### src/rtl/ps2_mouse_responder.sv
// ps2_mouse_responder: PS/2 mouse device-side command responder (BAT, ID, ACK, streaming packets).
// Define PS2_RESP_ERR_EN to answer unsupported host commands with 0xFE instead of 0xFA.
module ps2_mouse_responder #(
   parameter int BAT_DELAY = 16
) (
   input  logic        clk_sys,
   input  logic        rst_n,
   input  logic        rx_vld,
   input  logic [7:0]  rx_data,
   output logic        tx_en,
   output logic [7:0]  tx_data,
   input  logic        tx_done,
   input  logic        pkt_req,
   input  logic [23:0] pkt_data,
   output logic        pkt_ack,
   output logic        stream_en,
   output logic [2:0]  current_state
);
`ifdef PS2_RESP_ERR_EN
   localparam logic ERR_EN = 1'b1;
`else
   localparam logic ERR_EN = 1'b0;
`endif
   typedef enum logic [2:0] {
      BAT_WAIT  = 3'd0,
      SEND_BAT  = 3'd1,
      SEND_ID   = 3'd2,
      IDLE      = 3'd3,
      SEND_ACK  = 3'd4,
      SEND_RESP = 3'd5,
      SEND_PKT  = 3'd6
   } state_t;
   state_t      state;
   logic [31:0] cnt;
   logic        pend_vld;
   logic [7:0]  pend_cmd;
   logic [7:0]  cur_cmd;
   logic [15:0] pkt_hi;
   logic [1:0]  idx;
   assign current_state = state;
   function automatic logic [7:0] ack_byte(input logic [7:0] c);
      return (ERR_EN && !(c inside {8'hFF, 8'hF4, 8'hF5, 8'hF2})) ? 8'hFE : 8'hFA;
   endfunction
   task automatic start_ack(input logic [7:0] c);
      state   <= SEND_ACK;
      tx_en   <= 1'b1;
      tx_data <= ack_byte(c);
      cur_cmd <= c;
   endtask
   always_ff @(posedge clk_sys) begin
      if (!rst_n) begin
         state     <= BAT_WAIT;
         cnt       <= '0;
         tx_en     <= 1'b0;
         tx_data   <= 8'h00;
         pkt_ack   <= 1'b0;
         stream_en <= 1'b0;
         pend_vld  <= 1'b0;
         pend_cmd  <= 8'h00;
         cur_cmd   <= 8'h00;
         pkt_hi    <= '0;
         idx       <= '0;
      end else begin
         tx_en   <= 1'b0;
         pkt_ack <= 1'b0;
         // every received byte lands here; consumers clear it (or keep a same-cycle arrival)
         if (rx_vld) begin
            pend_vld <= 1'b1;
            pend_cmd <= rx_data;
         end
         case (state)
            BAT_WAIT:
               if (pend_vld && pend_cmd == 8'hFF) begin
                  start_ack(8'hFF);
                  pend_vld <= rx_vld;
                  cnt      <= '0;
               end else if (cnt == 32'(BAT_DELAY - 1)) begin
                  state   <= SEND_BAT;
                  tx_en   <= 1'b1;
                  tx_data <= 8'hAA;
                  cnt     <= '0;
               end else cnt <= cnt + 32'd1;
            SEND_BAT:
               if (tx_done) begin
                  state   <= SEND_ID;
                  tx_en   <= 1'b1;
                  tx_data <= 8'h00;
               end
            SEND_ID:   if (tx_done) state <= IDLE;
            SEND_RESP: if (tx_done) state <= IDLE;
            IDLE:
               if (pend_vld) begin
                  start_ack(pend_cmd);
                  pend_vld <= rx_vld;
               end else if (rx_vld) begin
                  start_ack(rx_data);
                  pend_vld <= 1'b0;
               end else if (pkt_req) begin
                  pkt_ack <= 1'b1;
                  if (stream_en) begin
                     state   <= SEND_PKT;
                     tx_en   <= 1'b1;
                     tx_data <= pkt_data[7:0];
                     pkt_hi  <= pkt_data[23:8];
                     idx     <= '0;
                  end
               end
            SEND_ACK:
               if (tx_done) begin
                  state <= (cur_cmd == 8'hFF) ? BAT_WAIT : (cur_cmd == 8'hF2) ? SEND_RESP : IDLE;
                  stream_en <= (cur_cmd == 8'hF4) ? 1'b1 : (cur_cmd == 8'hF5 || cur_cmd == 8'hFF) ? 1'b0 : stream_en;
                  cnt <= '0;
                  if (cur_cmd == 8'hF2) begin
                     tx_en   <= 1'b1;
                     tx_data <= 8'h00;
                  end
               end
            SEND_PKT:
               if (tx_done) begin
                  if (pend_vld) begin
                     start_ack(pend_cmd);
                     pend_vld <= rx_vld;
                  end else if (idx == 2'd2) state <= IDLE;
                  else begin
                     idx     <= idx + 2'd1;
                     tx_en   <= 1'b1;
                     tx_data <= (idx == 2'd0) ? pkt_hi[7:0] : pkt_hi[15:8];
                  end
               end
            default: state <= BAT_WAIT;
         endcase
      end
   end
endmodule

### config.mk
export PLATFORM = asap7
export DESIGN_NAME = ps2_mouse_responder
export DESIGN_NICKNAME = d
export VERILOG_FILES = /design/src/rtl/ps2_mouse_responder.sv
export SDC_FILE = /design/constraint.sdc
export NUM_CORES = 1
export LEC_CHECK = 0
export ABC_AREA = 1
export ABC_CLOCK_PERIOD_IN_PS = 237
export BUFFER_PORTS_ARGS = -buffer_cell BUFx2_ASAP7_75t_R
export CAP_MARGIN = 20
export CORE_ASPECT_RATIO = 1.4
export CORE_UTILIZATION = 30
export CORNER = BC
export DETAILED_ROUTE_END_ITERATION = 10
export GPL_TIMING_DRIVEN = 0
export PLACE_DENSITY = 0.5
export SETUP_SLACK_MARGIN = 20.0
export SLEW_MARGIN = 20
export SYNTH_ARGS = -nofsm -noshare
export SYNTH_HDL_FRONTEND = slang
export SYNTH_SLANG_ARGS = --single-unit
export TNS_END_PERCENT = 5
### constraint.sdc
# times in ps, capacitances in fF
create_clock -name clk_sys -period 237 [get_ports clk_sys]
set_input_delay 23.7 -clock clk_sys [delete_from_list [all_inputs] [get_ports clk_sys]]
set_output_delay 23.7 -clock clk_sys [all_outputs]
set_load 1 [all_outputs]
* Word-level counts from Yosys, hierarchy flattened
Cells that the tools add are included.
** Cells by class
- Bitwise logic cells :: 4
- Mux-type cells :: 70
- Add/subtract/negate cells :: 2
- Reductions and logical operators :: 18
- Equality and inequality tests :: 32
** Operator list (count)
- $mux W8 :: 18
- $mux W32 :: 3
- $pmux W32 S2 :: 1
- $mux W3 :: 14
- $eq A8 B8 Y1 const B :: 5
- $pmux W8 S5 :: 1
- $add A32 B1 Y32 const B :: 1
- $eq A32 B4 Y1 const B :: 1
- $ne A2 B2 Y1 const B :: 12
- $pmux W8 S3 :: 1
- $mux W1 :: 21
- $pmux W3 S6 :: 1
- $reduce_and A8 Y1 :: 2
- $mux W2 :: 7
- $ne A3 B3 Y1 const B :: 4
- $reduce_and A5 Y1 :: 2
- $eq A3 B3 Y1 const B :: 3
- $reduce_and A9 Y1 :: 1
- $ne A4 B4 Y1 const B :: 2
- $eq A3 B2 Y1 const B :: 2
- $reduce_bool A2 Y1 :: 3
- $pmux W1 S5 :: 1
- $reduce_bool A5 Y1 :: 1
- $not A1 Y1 :: 4
- 15 further kinds :: 15
** Storage, ports and cells
- Logic and storage cells :: 137
- Input port bits :: 37
- Output and inout bits :: 14
- Flip-flop bits (word level) :: 81

* Logic depth before layout (Yosys ltp)
Gate-level depths: netlist of the first run.
- Depth in word-level cells :: 6
- Depth in mapped cells :: 11
- Depth with buffers taken out :: 10

* Least setup slack after synthesis of the first run
Ideal clock, no wire load.
- Path kind :: reg2reg
- From :: register state[0], in the netlist current_state[0]
- To :: register pkt_hi[4]
- Period minus slack after synthesis :: 203.9 ps
- Required time :: 221.9 ps
- Slack :: 33.1 ps
- Buffers on the path :: 2
- Stages on the path, launching flop included :: 11
- Library setup time :: 15.1 ps
- Arrival :: 188.8 ps
- Cell sequence :: DFFHQNx1 BUFx12f NOR2x2 NAND2x2 INVx4 NAND2x2 NOR2x2 INVx5 BUFx12f OA21x2 OA21x2
** On the way
- Cells in the longest elaborated chain, start to end :: 2
** Ends and longest elaborated chain
- from (decl) :: line 33 : state_t state;
- from (signal assigned) :: line 110 : state <= (cur_cmd == 8'hFF) ? BAT_WAIT : (cur_cmd == 8'hF2) ? SEND_RESP : IDLE;
- $eq A3 B2 Y1 :: line 71 : case (state)
- $reduce_and A5 Y1 (no source line)
- to (signal assigned) :: line 104 : pkt_hi <= pkt_data[23:8];
- to (decl) :: line 38 : logic [15:0] pkt_hi;
No other way between the ends.
A chain may end at the register's enable or synchronous reset.

* Worst setup path in the final report of the first run
- From :: register cnt[5]
- To :: register cnt[19]
** On the way
- Cells in the longest elaborated chain, start to end :: 4
- Elaborated cells on any way between the ends :: 5
- Those cells by class :: add/sub (1); eq/ne (1); mux (3)
** Ends and longest elaborated chain
- from (decl) :: line 34 : logic [31:0] cnt;
- from (signal assigned) :: line 82 : end else cnt <= cnt + 32'd1;
- $add A32 B1 Y32 / $eq A32 B4 Y1 (equally long branches) :: line 82, 77
- $mux W32 * :: line 77 : end else if (cnt == 32'(BAT_DELAY - 1)) begin
- $mux W32 * :: line 73 : if (pend_vld && pend_cmd == 8'hFF) begin
- $pmux W32 S2 * :: line 71
Every way passes the cells marked *; elsewhere a longest branch is shown, timed or not.

==> results of run 1 <==
==> stage by stage <==
stage	hold WS, ps	cell area, sq um
after floorplan	23.7	79.7
after global placement	37.0	87.4
after detailed placement	37.0	87.4
after CTS	1.26	91.9
after global routing	0.604	92.3
final	3.96	92.3
==> power by group through the flow <==
stage                     sequential (mW)  combinational [mW]  clock (mW)
final                               0.629               0.864       0.383
after global routing                0.632               0.909       0.408
after CTS                           0.629               0.866       0.391
after detailed placement            0.651               0.851           0
after global placement              0.650               0.846           0
after floorplan                     0.648               0.748           0
==> flip-flops by register name (all words and copies together), names as in the netlist <==
signal,count
cnt,32
cur_cmd,8
current_state,3
idx,2
pend_cmd,8
pend_vld,1
pkt_ack,1
pkt_hi,16
stream_en,1
tx_data,8
tx_en,1
==> synthesized netlist by cell type <==
library cell,instances
AND2x2,33
AND3x1,32
AND4x1,1
AO21x1,21
AOI21x1,54
BUFx12f,5
BUFx2,11
BUFx3,8
BUFx6f,2
DFFHQNx1,81
INVx1,67
INVx2,4
INVx3,3
INVx4,2
INVx5,3
NAND2x1,96
NAND2x2,6
NAND3x1,24
NAND3x2,2
NOR2x1,79
NOR2x2,10
NOR3x1,4
OA211x2,13
OA21x2,31
OAI21x1,40
OR2x2,5
OR3x1,1
OR4x1,3
XNOR2x1,1
XNOR2x2,7
XOR2x2,6
==> layer usage <==
metal | up-vias | part of all wire (%) | GRT usage [%] | wire length (microns)
M7 | - | 0 | 0 | 0
M6 | 0 | 0 | 0 | 0
M5 | 0 | 3.3 | 2.03 | 52
M4 | 50 | 4.4 | 1.38 | 69
M3 | 157 | 57 | 13.9 | 895
M2 | 2898 | 36 | 11.6 | 567
M1 | 2302 | - | - | -
==> area by class of cell <==
type                    count  area [sq um]  area share, %
plain buffers              26          3.11           3.36
inverters                  79          3.86           4.19
repair buffers             88          6.55           7.09
clock inverters             6         0.583          0.632
multi-input cells         469          49.1           53.2
clock buffers              10          1.36           1.47
flip-flops and latches     81          23.6           25.6
well taps                 142          4.14           4.49
==> worst min-delay path: cells and delay by family <==
family                 cells  cell delay, ps
AOI/OAI and AO/OA          1              21
buffers and inverters      2              22
==> cells by family (layout without fill, tap and decap cells) <==
| kind of cell | Yosys count | in the layout | share of synthesized area, % |
|---|---|---|---|
| and+or+nand+nor | 296 | 296 | 36.8 |
| AOI/OAI and AO/OA | 159 | 159 | 21.9 |
| buffers and inverters | 105 | 209 | 8.75 |
| DFF | 81 | 81 | 29.6 |
| xor gates and xnor gates | 14 | 14 | 2.84 |
==> worst paths after layout <==
kind	cells past startpoint	slack [ps]	end
worst max-delay path	8	17	cnt[19]
worst min-delay path	3	4	pkt_hi[8]
worst max register to register	8	17	cnt[19]
worst min register to register	3	44	tx_data[1]
==> timing repair <==
item                                   in CTS  in global routing
pin swaps                                   0                  3
setup endpoints to repair                  16                 44
setup buffers                               1                  4
endpoints found under the hold margin      25                  0
hold buffers                               34                  0
==> impl_results.md, run 1 <==
- Final setup skew: 3.79 ps
- Initial DRC count: 50
- Syn Nets: 692
- Worst Path Max Fanout: 6
- Die area: 336 sq um
- Starting Density: 30.3%
- Critical Path Max Stage Delay: 56 ps
- Setup slack after layout: 17.3 ps
- Main area contributors after synthesis: DFFHQNx1 30%, NAND2x1 11%, NOR2x1 8.7%
- Peak VDD IR: 0.00473 V
- Mapped Cells: 655
- Fin. max-slew vios: 0
- Critical Path Slowest Stage Cell: DFFHQNx1
- Sw frac: 43.3%
- Yosys reg bits: 81
- Clk sink count: 81
- Vias in the first global route: 5375
- Setup TNS: 0 ps
- H-Tree Depth: 3
- Mean Syn Cell Area: 0.122 sq um
- DRC Markers: 0
- Tmin final: 220 ps
- Post-CTS Resized: 0
- TritonCTS buffer count: 9
- Status: finished clean
- Sequential share of power: 33.5%
- Placer Congestion: 0.575
- Commonest non-fill, non-tap cells in the layout: 96 x NAND2x1, 94 x BUFx2, 81 x DFFHQNx1
- CP top delay family: simple AND/OR/NAND/NOR gates
- Post-Syn Area: 79.7 sq um
- Fin util: 35.1%
- Max clock buf depth: 2
- Worst-path clk slew: 22 ps
- Skew-Pair Late Insertion Delay: 51 ps
- Fin crit share: 92.7%
- Synth top area share: 29.6%
- Fmax: 4.55 GHz
- Die H: 21.3 microns
- Worst Path Arrival: 264 ps
- Worst Path Buf+Inv: 0
- Internal power: 1.06 mW
- Synth cell types: 31
- Worst slew pin tran: 72.9 ps
- Pwr/cell area: 20300 mW/mm^2
- Most common cell after layout, fill and taps aside: NAND2x1
- Clock Power Share: 20.4%
- # fillers: 1261
- Leak pwr: 57.7 nW
- Final number of setup-violating endpoints: 0
- Final wirelength: 1580 microns
- Io pins: 51
- First-pass GRT wire length: 2580 microns
- Num rows: 71
- Pre-CTS setup slack: 9.51 ps
- Diodes inserted: 0
- Gr usage total: 6.02%
- Total Power: 1.88 mW
- Core area: 263 sq um
- Final cell count without fillers: 901
- YS warnings: 1
- Vias: 5407
- Hold WC Path Type: in2reg
- CP Capture Type: flip-flop
- Final-report hold violation count: 0
- Cells along the critical path: NOR2x1, NAND2x1, NOR2x1, NAND2x1, NOR2x1, NAND2x1, XNOR2x2, NOR2x2
- Root buffer cell: BUFx4
- Area leader, netlist: DFFHQNx1
- Gate power share: 46.1%
- NetSw: 0.811 mW
- Worst setup startpoint: cnt[5]
- Seq/Total Area, Yosys: 29.6%
- Setup CP Type: reg2reg
- DR pass1 iterations: 4
- Grt ovf: 0
- IO buf count: 49
- CP startpoint kind: flip-flop
- ANT nets after route: 0
- Hpwl dp: 1290 microns
- RR Startpoint: cnt[5]
- CTS tree: built
- # nets final: 791
- Max-cap check violation count: 0
- Largest net degree at the start of global routing: 16
- Syn-to-layout area delta: 15.8%
- DIE WIDTH: 15.8 microns
- RSZ-0062 raised after global routing: true
- WL per Instance: 1.76 microns
- Ratio of cells with drive above 1 in the final layout: 33.6%
- Slew margin rel.: 77.2%
- Placed cell count: 846
- Routed vias/inst: 6.00
- WP data required: 281 ps
- Critical hold path startpoint: pkt_data[16]
No activity file was read; power rests on OpenSTA's default activity.
==> run 2: changes to the inputs <==
- CORE_UTILIZATION: 30 -> 40
- PLACE_DENSITY: 0.5 -> 0.61
==> impl_results.md, run 2 (synthesized netlist as in run 1, its figures left out) <==
- Status: finished clean
- Ratio of cells with drive above 1 in the final layout: 33.7%
- Tmin final: 217 ps
- M2 WL: 540 microns
- Worst-path clk slew: 20 ps
- Io pins: 51
- Setup TNS: 0 ps
- WP data required: 279 ps
- Num rows: 61
- Pre-CTS setup slack: 10.8 ps
- Area post-placement: 86.8 sq um
- Final-report hold violation count: 0
- IO buf count: 49
- Final instance area: 91.8 sq um
- Placer Congestion: 0.523
- Worst Path Buf+Inv: 2
- Final setup skew: 3.77 ps
- Fin util: 46.9%
- Worst slew pin tran: 71.4 ps
- Vias in the first global route: 5415
- TritonCTS buffer count: 9
- DIE WIDTH: 13.9 microns
- Gr usage total: 7.39%
- # fillers: 1045
- WL per Instance: 1.70 microns
- First-pass GRT wire length: 2470 microns
- Commonest non-fill, non-tap cells in the layout: 96 x NAND2x1, 96 x BUFx2, 81 x DFFHQNx1
- Skew-Pair Late Insertion Delay: 49 ps
- Die H: 18.7 microns
- Diodes inserted: 0
- DR pass1 iterations: 2
- Largest register FFs: 32
- Die area: 260 sq um
- Cells along the critical path: NOR2x1, NAND2x1, NOR2x1, AOI21x1, OAI21x1, BUFx3, INVx3, OA211x2
- Max-cap check violation count: 0
- Final wirelength: 1500 microns
- Fin crit share: 91.4%
- Worst Path Max Fanout: 10
- RSZ-0062 raised after global routing: true
- CP startpoint kind: flip-flop
- Fmax: 4.62 GHz
- Slew margin rel.: 77.7%
- Leak pwr: 57.6 nW
- Grt ovf: 0
- H-Tree Depth: 3
- CP Capture Type: flip-flop
- Critical hold path startpoint: pkt_data[2]
- CP top delay family: compound AO/OA/AOI/OAI gates
- Starting Density: 40.7%
- Hpwl dp: 1220 microns
- # nets final: 793
- Initial DRC count: 72
- Max clock buf depth: 2
- DRC Markers: 0
- Setup CP Type: reg2reg
- Final number of setup-violating endpoints: 0
- Routed vias/inst: 6.12
- Critical Path Max Stage Delay: 49 ps
- ANT nets after route: 0
- Root buffer cell: BUFx4
- Syn-to-layout area delta: 15.2%
- Pwr/cell area: 20300 mW/mm^2
- CTS tree: built
- Biggest register: cnt
- Clk sink count: 81
- Vias: 5398
- Critical Path Slowest Stage Cell: DFFHQNx1
- Core area: 196 sq um
- M3 WL: 862 microns
- Fin. max-slew vios: 0
- Peak VDD IR: 0.00461 V
- Hold WC Path Type: in2reg
- Largest net degree at the start of global routing: 14
- Setup slack after layout: 20.4 ps
- Worst setup startpoint: pend_cmd[6]
- Worst Path Arrival: 259 ps
- Post-CTS Resized: 0
- WL M4: 53 microns
- RR Startpoint: pend_cmd[6]
- Biggest regs: cnt (32), pkt_hi (16)
- Most common cell on crit path: NOR2x1
- R2R Setup Slk: 20 ps
- Fin Hold WS: 5.23 ps
## run 2: cell types whose count changed in the layout (fill, tap and decap cells not counted)
cell	change
BUFx3	+2
BUFx6f	-1
INVx6	-2
BUFx12	+1
INVx5	-1
BUFx2	+2
## run 2: tightest hold or removal path: cells and delay by family
kind | cells | cell delay (ps)
AND/OR/NAND/NOR | 1 | 12
buffers and inverters | 2 | 16
AO/OA/AOI/OAI | 2 | 14
## run 2: worst paths after layout
| check | endpoint | cells past startpoint |
|---|---|---|
| min | tx_data[2] | 5 |
| min reg2reg | tx_data[1] | 3 |
| max reg2reg | cnt[0] | 8 |
| max | cnt[0] | 8 |
## run 2: layout make-up
class                      instances  area (sq um)  area share [%]
clock inverter                     3         0.248           0.270
sequential                        81          23.6            25.7
buffer                            26          3.11            3.38
timing repair buffer              90          6.65            7.24
tap                              122          3.56            3.88
inverter                          79          3.86            4.21
clock buffer                      12          1.66            1.81
multi-input combinational        469          49.1            53.5
## run 2: timing repair
action                                 in CTS  in global routing
setup buffers                               2                  4
setup endpoints to repair                  18                 41
hold buffers                               35                  0
endpoints found under the hold margin      25                  0
pin swaps                                   0                  3
## run 2: where the power goes
part / total, mW / switching, mW / leakage [nW] / internal [mW]
registers: 0.630 / 0.0357 / 13.3 / 0.595
clock network: 0.376 / 0.188 / 1.59 / 0.188
logic: 0.859 / 0.555 / 42.8 / 0.304
total: 1.87 / 0.779 / 57.6 / 1.09
## run 2: routing by layer
layer / share of wire, % / vias to the layer above / global-route usage [%]
M5: 3.1 / 0 / 2.58
M4: 3.5 / 42 / 1.30
M6: 0 / 0 / 0
M2: 36 / 2922 / 13.9
M1: - / 2304 / -
M3: 57 / 130 / 17.7
M7: 0 / - / 0
## run 2: metrics by stage
step / std cells / power, mW
floorplan: 655 / 1.40
global placement: 826 / 1.49
detailed placement: 826 / 1.50
CTS: 878 / 1.88
global route: 882 / 1.93
finish: 882 / 1.87
